## config.mk

```make
export PLATFORM = asap7
export DESIGN_NAME = usb_keyboard_typer
export DESIGN_NICKNAME = d
export VERILOG_FILES = /design/src/rtl/usb_keyboard_typer.sv
export SDC_FILE = /design/constraint.sdc
export NUM_CORES = 1
export LEC_CHECK = 0
export BUFFER_PORTS_ARGS = -buffer_cell BUFx2_ASAP7_75t_R
export CAP_MARGIN = 15
export CORE_UTILIZATION = 56
export CORNER = BC
export DETAILED_ROUTE_END_ITERATION = 6
export GPL_ROUTABILITY_DRIVEN = 1
export GPL_TIMING_DRIVEN = 1
export PLACE_DENSITY = 0.76
export SLEW_MARGIN = 20
export SYNTH_ARGS = -nofsm -noshare
export SYNTH_HDL_FRONTEND = slang
export SYNTH_SLANG_ARGS = --single-unit
```

## constraint.sdc

```tcl
# times in ps, capacitances in fF
create_clock -name clk -period 230 [get_ports clk]
set_input_delay 46 -clock clk [delete_from_list [all_inputs] [get_ports clk]]
set_output_delay 46 -clock clk [all_outputs]
set_load 2 [all_outputs]
```

## src/rtl/usb_keyboard_typer.sv

```systemverilog
// ASCII-to-USB-HID typer: buffers ASCII bytes in a FIFO and emits one key report per
// supported character, spacing reports by a programmable idle gap.
module usb_keyboard_typer #(
    parameter int          FIFO_DEPTH = 16,
    parameter logic [23:0] GAP_CYCLES = 24'd3_000_000
) (
    input  logic        clk,
    input  logic        rstn,
    input  logic [7:0]  ascii_data,
    input  logic        ascii_valid,
    output logic        ascii_ready,
    output logic [15:0] key_value,
    output logic        key_request,
    output logic        busy
);

    localparam int             AW      = $clog2(FIFO_DEPTH);
    localparam logic [AW:0]    DEPTH_L = FIFO_DEPTH[AW:0];

    typedef enum logic [2:0] {
        IDLE,
        POP,
        MAP,
        FIRE,
        GAP
    } state_t;

    state_t         state, next_state;
    logic [7:0]     mem [FIFO_DEPTH];
    logic [AW-1:0]  wr_ptr, rd_ptr;
    logic [AW:0]    count;
    logic [7:0]     char_reg;
    logic [23:0]    gap_cnt;
    logic           push, pop;
    logic           map_ok;
    logic [15:0]    map_val;

    assign ascii_ready = (count != DEPTH_L);
    assign push        = ascii_valid && ascii_ready;
    assign pop         = (state == POP);
    assign busy        = (state != IDLE) || (count != '0);

    // Storage has no reset; only pointers and count define what is valid.
    always_ff @(posedge clk) begin
        if (push) begin
            mem[wr_ptr] <= ascii_data;
        end
    end

    always_ff @(posedge clk or negedge rstn) begin
        if (!rstn) begin
            wr_ptr <= '0;
            rd_ptr <= '0;
            count  <= '0;
        end else begin
            if (push) wr_ptr <= wr_ptr + 1'b1;
            if (pop)  rd_ptr <= rd_ptr + 1'b1;
            case ({push, pop})
                2'b10:   count <= count + 1'b1;
                2'b01:   count <= count - 1'b1;
                default: count <= count;
            endcase
        end
    end

    always_comb begin
        map_ok  = 1'b1;
        map_val = 16'h0000;
        if (char_reg >= 8'h61 && char_reg <= 8'h7A) begin
            map_val = {8'h00, 8'h04 + (char_reg - 8'h61)};
        end else if (char_reg >= 8'h41 && char_reg <= 8'h5A) begin
            map_val = {8'h02, 8'h04 + (char_reg - 8'h41)};
        end else if (char_reg >= 8'h31 && char_reg <= 8'h39) begin
            map_val = {8'h00, 8'h1E + (char_reg - 8'h31)};
        end else begin
            case (char_reg)
                8'h30:   map_val = 16'h0027;
                8'h0A:   map_val = 16'h0028;
                8'h08:   map_val = 16'h002A;
                8'h09:   map_val = 16'h002B;
                8'h20:   map_val = 16'h002C;
                8'h2D:   map_val = 16'h002D;
                8'h2C:   map_val = 16'h0036;
                8'h2E:   map_val = 16'h0037;
                default: map_ok  = 1'b0;
            endcase
        end
    end

    always_ff @(posedge clk or negedge rstn) begin
        if (!rstn) begin
            state <= IDLE;
        end else begin
            state <= next_state;
        end
    end

    // A finished gap with more bytes queued goes straight to POP so that
    // back-to-back reports are spaced exactly GAP_CYCLES+3 apart.
    always_comb begin
        next_state  = state;
        key_request = 1'b0;
        case (state)
            IDLE: if (count != '0) next_state = POP;
            POP:  next_state = MAP;
            MAP:  next_state = map_ok ? FIRE : IDLE;
            FIRE: begin
                key_request = 1'b1;
                next_state  = GAP;
            end
            GAP:  if (gap_cnt == 24'd0) next_state = (count != '0) ? POP : IDLE;
            default: next_state = IDLE;
        endcase
    end

    always_ff @(posedge clk or negedge rstn) begin
        if (!rstn) begin
            char_reg  <= 8'h00;
            key_value <= 16'h0000;
            gap_cnt   <= 24'd0;
        end else begin
            if (state == POP) char_reg <= mem[rd_ptr];
            if (state == MAP && map_ok) key_value <= map_val;
            if (state == FIRE) begin
                gap_cnt <= GAP_CYCLES - 24'd1;
            end else if (state == GAP && gap_cnt != 24'd0) begin
                gap_cnt <= gap_cnt - 24'd1;
            end
        end
    end

endmodule

```

# == Word level (Yosys, flattened, before mapping) ==
# Memory sizes are Yosys's and may differ from the RTL's. A register that Yosys moved wholly into a read port is not among the register bits.
# Cells that the tools add are included.
# totals
ram_bits,128
output_inout_bits,19
inputBits,11
n_memories,1
rom_bits,0
reg_bits,56
latch_bits,0
elab_cells,77
# mem_list
memory,words,width,read_ports,rd_ports_with_merged_regs,wr,line_no,text
mem,16,8,1,1,1,29,logic [7:0] mem [FIFO_DEPTH];
# op_classes
bitwise,0
add_sub_neg,11
n_mul,0
n_mux,19
div_mod_pow,0
shifts,0
n_reduce_logical,17
n_eq_ne,17
magnitude_cmp,6
# ops
cell,count
$mux 24,2
$pmux 6 s8,1
$eq 8x6->1 const B,5
$eq 8x4->1 const B,3
$logic_not 24->1,1
$reduce_bool 24->1,1
$sub 24x1->24 const B,1
$mux 10,2
$add 3x8->8 const A,2
$ge 8x7->1 const B,2
$le 8x7->1 const B,2
$sub 8x7->8 const B,2
$pmux 3 s5,1
$pmux 5 s2,1
$add 4x1->4 const B,2
$add 5x8->8 const A,1
$ge 8x6->1 const B,1
$le 8x6->1 const B,1
$mux 1,8
$mux 8,1
$reduce_or 8->1,1
$sub 8x6->8 const B,1
$eq 3x2->1 const B,2
$logic_and 1x1->1,6
17 further kinds,20

# == Longest topological paths before layout ==
# Gate-level depths: netlist of run 1.
# depth
ltp_word,8
depth_mapped,9
ltp_nobuf,9

# == Worst setup path before layout of run 1 ==
# No wires, ideal clock.
# synth_timing
kind,flip-flop to flip-flop
startpoint,register count[3]
endpoint,register count[3]
path_buffers,0
path_stages_with_launch,10
required_ps,215.3
arrival_ps,240.2
synth_period_minus_slack_ps,254.9
slack_ps,-24.9
setup_time_ps,14.7
path_cell_list,DFFASRHQNx1 AND4x2 AO21x1 AND2x2 FAx1 INVx1 FAx1 AND3x1 AO21x1 XNOR2x2
# synth_via
elab_chain_len,4
elab_cells_between_ends,8
cone_classes,add/sub (2); eq/ne (3); mux (1); reduce/logical (2)
# synth_rtl
element,line_no,text
start: declaration,31,logic [AW:0] count;
start signal: assignment,59,2'b10: count <= count + 1'b1;
start signal: assignment,60,2'b01: count <= count - 1'b1;
start signal: assignment,61,default: count <= count;
"parallel branches: the longest is 4 deep, another holds $sub 5x1->5",--,
# Several ways; the timed one is not identified.
# A chain may end at the register's enable or synchronous reset.

# == Worst setup path in the final report of run 1 ==
# layout_timing
startpoint,register count[3]
endpoint,output busy
# layout_via
elab_chain_len,2
# layout_rtl
element,line_no,text
$reduce_bool 5->1,41,assign busy = (state != IDLE) || (count != '0);
$logic_or 1x1->1,41,
end: declaration,14,output logic busy
# Every way passes these cells.

==> flow_summary.json, run 1 <==
{
  "status": "finished, violations left",
  "failed_checks": "negative setup slack",
  "worstMarginPinSlew_ps": 102,
  "drv_cap": 0,
  "grt_overflow": 0,
  "clkSinkCount": 183,
  "finalPower_w": 0.00719,
  "p_leak_nw": 90.1,
  "first_global_vias": 8206,
  "regToRegSetupSlack_ps": -4,
  "slew_headroom": 0.682,
  "cts_tree": "done",
  "yosysWarnings": 1,
  "port_buffers": 20,
  "wl_per_cell_um": 1.94,
  "drc": 0,
  "clock_latency_ps": 67,
  "crit_type": "flip-flop to output port",
  "syn_avg_cell_area_um2": 0.131,
  "ir_worst_vdd_mv": 14.6,
  "final_common_cell": "AO21x1",
  "drt_iter0_drc": 118,
  "routed_wl_mm": 2.44,
  "cts_buffer_depth": 2,
  "pin_count": 30,
  "synth_area_um2": 134,
  "crit_fanout": 2,
  "initial_core_util": 0.566,
  "setup_tns_ps": -49.8,
  "holdCritPathClass": "primary input to asynchronous set/reset pin",
  "end_kind": "output port",
  "clock.fmax_mhz": 3900,
  "nNetsFinal": 1142,
  "cp.required_ps": 184,
  "cts_made_buffers": 17,
  "clkTransAtPathRegs_ps": 17,
  "seq_area_frac_synth": 0.433,
  "route.vias.total": 8838,
  "syn2layout_area_growth_pct": 12.9,
  "final_layout_size_suffix_gt1_frac": 0.271,
  "cp_data_arrival_time_ps": 211,
  "dieArea_um2": 306,
  "synth_cell_types": 41,
  "fin_crit_sh": 1.12,
  "rr_startpoint": "count[1]",
  "synthArstFlopShare": 0.301,
  "min_period_ps": 257,
  "finClkSkew_ps": 7.04,
  "power_density_nw_per_um2": 47300,
  "fp.dieH_um": 17.5,
  "hpwl_mm": 1.62,
  "fillerInstances": 1253,
  "dr.pass1.iters": 4,
  "start_kind": "flip-flop",
  "drv_slew": 0,
  "layout_common_cells": "181 x AO21x1, 135 x NOR2x1, 128 x DFFHQNx1, 75 x INVx1, 64 x BUFx3",
  "num_rows": 57,
  "globalplace.congestion": 0.576,
  "vias_per_cell": 7.04,
  "worstRegToRegCells": 9,
  "dp_worst_setup_slack_ps": -0.0845,
  "setup_viol": 4,
  "hold_viol": 0,
  "antenna_left": 0,
  "rsz0062_at_grt": "yes",
  "largest_reg_flops": 128,
  "core-area_um2": 238,
  "r2r_end": "count[3]",
  "antenna_cells": 0,
  "grtUsageTotal": 0.0985,
  "whs_ps": 5.06,
  "ys_seq_elements": 183,
  "fin_ws_ps": -26.7,
  "die_w_um": 17.5,
  "grt_pass1_wl_mm": 3.91,
  "syn_inst": 1030,
  "root_buffer": "BUFx4",
  "grt_max_degree": 56,
  "synth_flop_cell": "DFFHQNx1",
  "htree_levels": 4
}
==> through the flow <==
step	cells	cell area, um^2	util
after CTS	1251	151	0.634
after detailed placement	1216	143	0.601
after global routing	1256	152	0.639
after floorplan	1092	137	-
after global placement	1216	143	0.601
final	1256	152	0.639
==> worst max path at each step <==
stage                start        to  depth (start not counted)
2_1_floorplan     count[3]  count[3]                          9
3_3_place_gp   ascii_valid  count[3]                         10
3_5_place_dp   ascii_valid  count[3]                         10
4_1_cts           count[1]      busy                          6
5_1_grt           count[0]      busy                          6
6_report          count[3]      busy                          6
==> where the power goes <==
part / total [W] / internal, W / switching (W)
registers: 0.00263 / 0.00221 / 0.000424
logic: 0.00348 / 0.00191 / 0.00157
clock network: 0.00108 / 0.000510 / 0.000569
total: 0.00719 / 0.00462 / 0.00256
==> timing repair <==
action / 4_1_cts / 5_1_grt
setup buffers: 2 / 4
gates resized for setup: 6 / 10
gates cloned: 0 / 1
endpoints found under the setup margin: 2 / 7
hold buffers: 1 / 0
pin swaps: 1 / 5
endpoints found under the hold margin: 15 / 0
==> cells by family after synthesis <==
logic type / share of synthesized area
AO/OA/AOI/OAI: 0.222
adder cells (fa/ha/maj): 0.00304
other: 0.000651
AND/OR/NAND/NOR: 0.242
XOR/XNOR: 0.0275
buffers and inverters: 0.0718
flip-flops: 0.433
==> worst max-delay path: stages (launching register included) <==
cell and delay (ps):
DFFASRHQNx1 43, AND4x2 30, BUFx6f 13, AO21x1 16
AND4x1 23, INVx1 7, BUFx3 14
==> synth_stat cells (3+ instances only) <==
cell type / count / share of area
OR4x1: 3 / 0.0023
DFFASRHQNx1: 55 / 0.16
BUFx2: 57 / 0.031
OR2x2: 4 / 0.0026
BUFx3: 20 / 0.013
AND4x2: 5 / 0.0043
OA211x2: 33 / 0.029
XNOR2x2: 17 / 0.020
OA21x2: 43 / 0.033
AO21x1: 182 / 0.12
XOR2x2: 5 / 0.0060
AND3x1: 47 / 0.031
OAI21x1: 27 / 0.023
INVx1: 77 / 0.025
OR3x1: 29 / 0.019
AND5x1: 6 / 0.0052
AND4x1: 11 / 0.0084
NAND2x1: 55 / 0.036
DFFHQNx1: 128 / 0.28
AND2x2: 58 / 0.038
AOI21x1: 8 / 0.0069
NOR2x1: 135 / 0.088
AO221x1: 3 / 0.0033
==> layer usage <==
layer  global-route usage  wire length [um]
M2                  0.229               938
M3                  0.211              1270
M4                 0.0200               196
M5                 0.0179                32
M6                      0                 0
M7                      0                 0
==> cell type report <==
cell class	count	area, um^2	share of cell area
Inverter	78	3.48	0.0230
Timing Repair Buffer	97	9.56	0.0630
Sequential cell	183	58.2	0.383
Multi-Input combinational cell	688	67.0	0.442
Tap cell	114	3.32	0.0219
Clock buffer	18	3.60	0.0237
Clock inverter	14	3.82	0.0252
Tie cell	64	2.80	0.0184
(Power assumes the default switching activity.)
==> run 2: changes to the inputs <==
--- a/config.mk
+++ b/config.mk
@@ -7,12 +7,12 @@
 export LEC_CHECK = 0
 export BUFFER_PORTS_ARGS = -buffer_cell BUFx2_ASAP7_75t_R
 export CAP_MARGIN = 15
-export CORE_UTILIZATION = 56
+export CORE_UTILIZATION = 50
 export CORNER = BC
 export DETAILED_ROUTE_END_ITERATION = 6
 export GPL_ROUTABILITY_DRIVEN = 1
 export GPL_TIMING_DRIVEN = 1
-export PLACE_DENSITY = 0.76
+export PLACE_DENSITY = 0.69
 export SLEW_MARGIN = 20
 export SYNTH_ARGS = -nofsm -noshare
 export SYNTH_HDL_FRONTEND = slang
==> flow_summary.json, run 2 (synthesis results as in run 1) <==
{
  "rsz0062_at_grt": "yes",
  "crit_buf_inv": 3,
  "port_buffers": 20,
  "globalplace.congestion": 0.564,
  "final_cells": 1266,
  "layout_common_cells": "181 x AO21x1, 135 x NOR2x1, 128 x DFFHQNx1, 74 x INVx1, 66 x BUFx3",
  "largest_reg_flops": 128,
  "hpwl_mm": 1.69,
  "routed_wl_mm": 2.53,
  "clkSinkCount": 183,
  "status": "finished, violations left",
  "wl_per_cell_um": 2.00,
  "htree_levels": 4,
  "dieArea_um2": 338,
  "antenna_left": 0,
  "die_w_um": 18.4,
  "drv_cap": 0,
  "slowest_stage": "DFFASRHQNx1",
  "worstMarginPinSlew_ps": 63.4,
  "slew_headroom": 0.802,
  "power_density_nw_per_um2": 47500,
  "syn2layout_area_growth_pct": 12.7,
  "antenna_cells": 0,
  "crit_fanout": 2,
  "path_depth": 6,
  "crit_type": "flip-flop to output port",
  "cts_made_buffers": 17,
  "pin_count": 30,
  "grt_pass1_wl_mm": 4.07,
  "cts_tree": "done",
  "nNetsFinal": 1146,
  "final_layout_size_suffix_gt1_frac": 0.276,
  "path_cells": "AND4x2, BUFx6f, AO21x1, AND4x1, INVx1, BUFx3",
  "root_buffer": "BUFx4",
  "setup_viol": 3,
  "p_leak_nw": 90.3,
  "fin_crit_sh": 1.10,
  "cp_data_arrival_time_ps": 207,
  "route.vias.total": 8885,
  "vias_per_cell": 7.02,
  "first_global_vias": 8266,
  "hold_viol": 0,
  "max_stage_delay_ps": 44,
  "clkTransAtPathRegs_ps": 15,
  "failed_checks": "negative setup slack",
  "holdCritPathClass": "primary input to asynchronous set/reset pin",
  "setup_tns_ps": -41.7,
  "start_kind": "flip-flop",
  "drv_slew": 0,
  "cts_buffer_depth": 2,
  "min_period_ps": 253,
  "fp.dieH_um": 18.4,
  "final_common_cell": "AO21x1",
  "drc": 0,
  "finClkSkew_ps": 6.68,
  "cp.required_ps": 184,
  "ir_worst_vdd_mv": 21.8,
  "grtUsageTotal": 0.0911,
  "core-area_um2": 265,
  "dp_cells": 1223,
  "end_kind": "output port",
  "initial_core_util": 0.507,
  "worstRegToRegCells": 9,
  "grt_overflow": 0,
  "grt_max_degree": 35,
  "drt_iter0_drc": 219,
  "dr.pass1.iters": 3,
  "path_delay_family": "simple AND/OR/NAND/NOR gates",
  "clock_latency_ps": 66,
  "clock.fmax_mhz": 3950,
  "num_rows": 60,
  "fin_ws_ps": -23.0
}
==> run 2: worst reg2reg max path: cells and delay by family (launching register included) <==
kind,cells,stage delay [ps]
simple gates,3,55
xor+xnor,1,21
flops,1,50
fa+ha+maj,2,43
buf+inv,2,32
compound gates,1,13
==> run 2: final cells by class <==
cell class / instances / area, um^2
clock buffers: 19 / 4.04
clock inverters: 13 / 3.00
fillers: 1348 / 114
inverters: 78 / 3.50
multi-input cells: 688 / 67.0
flip-flops and latches: 183 / 58.2
well taps: 120 / 3.50
tie cells: 64 / 2.80
repair buffers: 101 / 9.49
==> run 2: layer usage <==
metal	vias to the layer above	part of all wire	routed length [um]	global-route usage
M1	3565	-	-	-
M2	5014	0.41	1040	0.218
M3	284	0.52	1320	0.192
M4	22	0.060	152	0.0174
M5	0	0.0099	25	0.0149
M6	0	0	0	0
M7	-	0	0	0
==> run 2: where the power goes <==
| part | switching [W] | internal (W) |
|---|---|---|
| clock | 0.000555 | 0.000558 |
| sequential | 0.000448 | 0.00221 |
| combinational | 0.00154 | 0.00188 |
==> run 2: final timing paths <==
kind / startpoint / to / slack [ps]
max in group asynchronous: rstn / char_reg[1] / 195
max reg2reg: state[2] / count[3] / 1
min reg2reg: gap_cnt[8] / gap_cnt[8] / 43
max: count[3] / busy / -23
min: rstn / gap_cnt[0] / 10
min in group clk: ascii_data[0] / mem[9][0] / 14
==> run 2: what timing repair did <==
item | 4_1_cts | 5_1_grt
resized for setup | 7 | 12
setup endpoints to repair | 2 | 16
hold endpoints to repair | 11 | 0
cloned | 0 | 1
hold buffers | 2 | 0
setup buffers | 2 | 7
pin swaps | 2 | 2
==> run 2: stage by stage <==
step	total power (W)	setup slack, ps	util	hold WS (ps)	cell area (um^2)
final	0.00719	-23.0	0.572	9.78	152
after global routing	0.00743	-32.2	0.572	8.67	152
after CTS	0.00717	-25.7	0.567	9.54	150
after detailed placement	0.00606	4.33	0.539	42.5	143
after global placement	0.00603	6.37	0.539	41.5	143
after floorplan	0.00560	-11.1	-	29.1	137
==> run 3: changes to the inputs <==
--- a/config.mk
+++ b/config.mk
@@ -9,6 +9,7 @@
 export CAP_MARGIN = 15
 export CORE_UTILIZATION = 50
 export CORNER = BC
+export CTS_BUF_LIST = BUFx4_ASAP7_75t_R BUFx8_ASAP7_75t_R
 export DETAILED_ROUTE_END_ITERATION = 6
 export GPL_ROUTABILITY_DRIVEN = 1
 export GPL_TIMING_DRIVEN = 1
==> flow_summary.json, run 3 (synthesis results as in run 1) <==
{
  "swShare": 0.362,
  "clkTransAtPathRegs_ps": 16,
  "crit_type": "flip-flop to output port",
  "final_layout_size_suffix_gt1_frac": 0.286,
  "p_seq_frac": 0.377,
  "fp.dieH_um": 18.4,
  "setup_viol": 15,
  "wl_m4_um": 158,
  "routed_wl_mm": 2.56,
  "grtUsageTotal": 0.0901,
  "start_kind": "flip-flop",
  "pin_count": 30,
  "nNetsFinal": 1150,
  "first_global_vias": 8241,
  "p_leak_nw": 90.9,
  "placed_cell_area_um2": 143,
  "wl_m2_mm": 1.04,
  "grt_use_m4": 0.0177,
  "grt_overflow": 0,
  "use_m2": 0.215,
  "ir_worst_vdd_mv": 17.7,
  "root_buffer": "BUFx4",
  "slew_headroom": 0.799,
  "multi_input_area_um2": 68.4,
  "grt.busiest_layer": "M2",
  "clock.fmax_mhz": 3920,
  "layout_common_cells": "181 x AO21x1, 128 x DFFHQNx1, 125 x NOR2x1, 75 x INVx1, 64 x BUFx3",
  "antenna_left": 0,
  "drv_cap": 0,
  "cp_data_arrival_time_ps": 209,
  "hpwl_mm": 1.69,
  "final_common_cell": "AO21x1",
  "end_kind": "output port",
  "dr.pass1.iters": 5,
  "p_sw_w": 0.00256,
  "grt_max_degree": 35,
  "whs_ps": 11.1,
  "final_cells": 1270,
  "failed_checks": "negative setup slack",
  "globalplace.congestion": 0.564,
  "intPower_w": 0.00451,
  "cts_made_buffers": 17,
  "clock_power_share": 0.132,
  "holdCritPathClass": "primary input to asynchronous set/reset pin",
  "htree_levels": 4,
  "finClkSkew_ps": 8.52,
  "die_w_um": 18.4,
  "port_buffers": 20,
  "antenna_cells": 0,
  "rsz0062_at_grt": "yes",
  "num_rows": 60,
  "cp.required_ps": 184,
  "fin_area_um2": 152,
  "drt_iter0_drc": 238,
  "seqCellArea_um2": 58.2,
  "hold_viol": 0,
  "initial_core_util": 0.507,
  "wl_m3_mm": 1.34,
  "clkSinkCount": 183,
  "core-area_um2": 265,
  "grt_use_m3": 0.190,
  "clock_latency_ps": 64,
  "dieArea_um2": 338,
  "crit_fanout": 2,
  "min_period_ps": 255,
  "cts_tree": "done",
  "largest_reg_flops": 128,
  "worstMarginPinSlew_ps": 64.2,
  "vias_per_cell": 7.06,
  "syn2layout_area_growth_pct": 13.2,
  "grt_pass1_wl_mm": 4.03,
  "drc": 0,
  "fin_crit_sh": 1.11,
  "fillerInstances": 1352,
  "power_density_nw_per_um2": 46400,
  "cts_buffer_depth": 2,
  "wl_per_cell_um": 2.02,
  "status": "finished, violations left",
  "fin_ws_ps": -25.0,
  "route.vias.total": 8963,
  "drv_slew": 0,
  "p_comb_frac": 0.491,
  "dp_cells": 1223
}
==> run 3: cell count changes in the layout (fill, tap and decap cells not counted), moves of 2 or more <==
cell / change
AND2x2: -3
AND2x4: +4
BUFx3: -2
NOR2x2: +10
AND2x6: +2
NOR2x1: -10
BUFx8: +16
BUFx10: -16
==> run 3: worst max-delay path: stages, from the launching register on <==
cell and delay (ps):
DFFASRHQNx1 45, AND4x2 30, BUFx6f 13, AO21x1 15, AND4x1 21, INVx1 6, BUFx3 14
==> run 3: stage by stage <==
step	power, W	utilization	setup TNS [ps]	worst slack [ps]
6_report	0.00707	0.574	-94.8	-25.0
4_1_cts	0.00698	0.563	-32.5	-22.7
5_1_grt	0.00730	0.574	-204	-33.0
3_3_place_gp	0.00603	0.539	0	6.37
2_1_floorplan	0.00560	-	-12.6	-11.1
3_5_place_dp	0.00606	0.539	0	4.33
==> run 3: per-layer routing <==
metal  up-vias  share of wire
M4          26          0.062
M6           0              0
M2        5040           0.41
M5           0         0.0094
M7           -              0
M3         321           0.52
M1        3576              -
==> run 3: power by group through the flow <==
stage	combinational [W]	clock, W	sequential, W
after floorplan	0.00294	0	0.00266
after global placement	0.00334	0	0.00269
after detailed placement	0.00337	0	0.00269
after CTS	0.00339	0.000939	0.00265
after global routing	0.00363	0.000970	0.00270
final	0.00347	0.000930	0.00266
==> run 3: final timing paths <==
| check | cells after the start | startpoint | slack [ps] | to |
|---|---|---|---|---|
| hold / removal | 3 | rstn | 11 | wr_ptr[1] |
| hold reg to reg | 1 | gap_cnt[8] | 43 | gap_cnt[8] |
| setup reg to reg | 11 | count[3] | -9 | mem[0][3] |
| setup / recovery | 6 | count[3] | -25 | busy |
| max in group asynchronous | 4 | rstn | 162 | gap_cnt[6] |
| min in group clk | 2 | ascii_data[5] | 15 | mem[15][5] |
==> run 3: cell type report <==
cell class / count / share of cell area
Multi-Input combinational cell: 691 / 0.449
Sequential cell: 183 / 0.382
Timing Repair Buffer: 102 / 0.0646
Inverter: 78 / 0.0230
Tap cell: 120 / 0.0230
Clock inverter: 15 / 0.0207
Clock buffer: 17 / 0.0191
Tie cell: 64 / 0.0184
==> run 3: timing repair <==
item / CTS / global route
resized for setup: 6 / 37
hold buffers: 1 / 1
gates cloned: 0 / 4
setup buffers: 2 / 7
pin swaps: 2 / 5
setup endpoints to repair: 2 / 37
endpoints found under the hold margin: 11 / 3
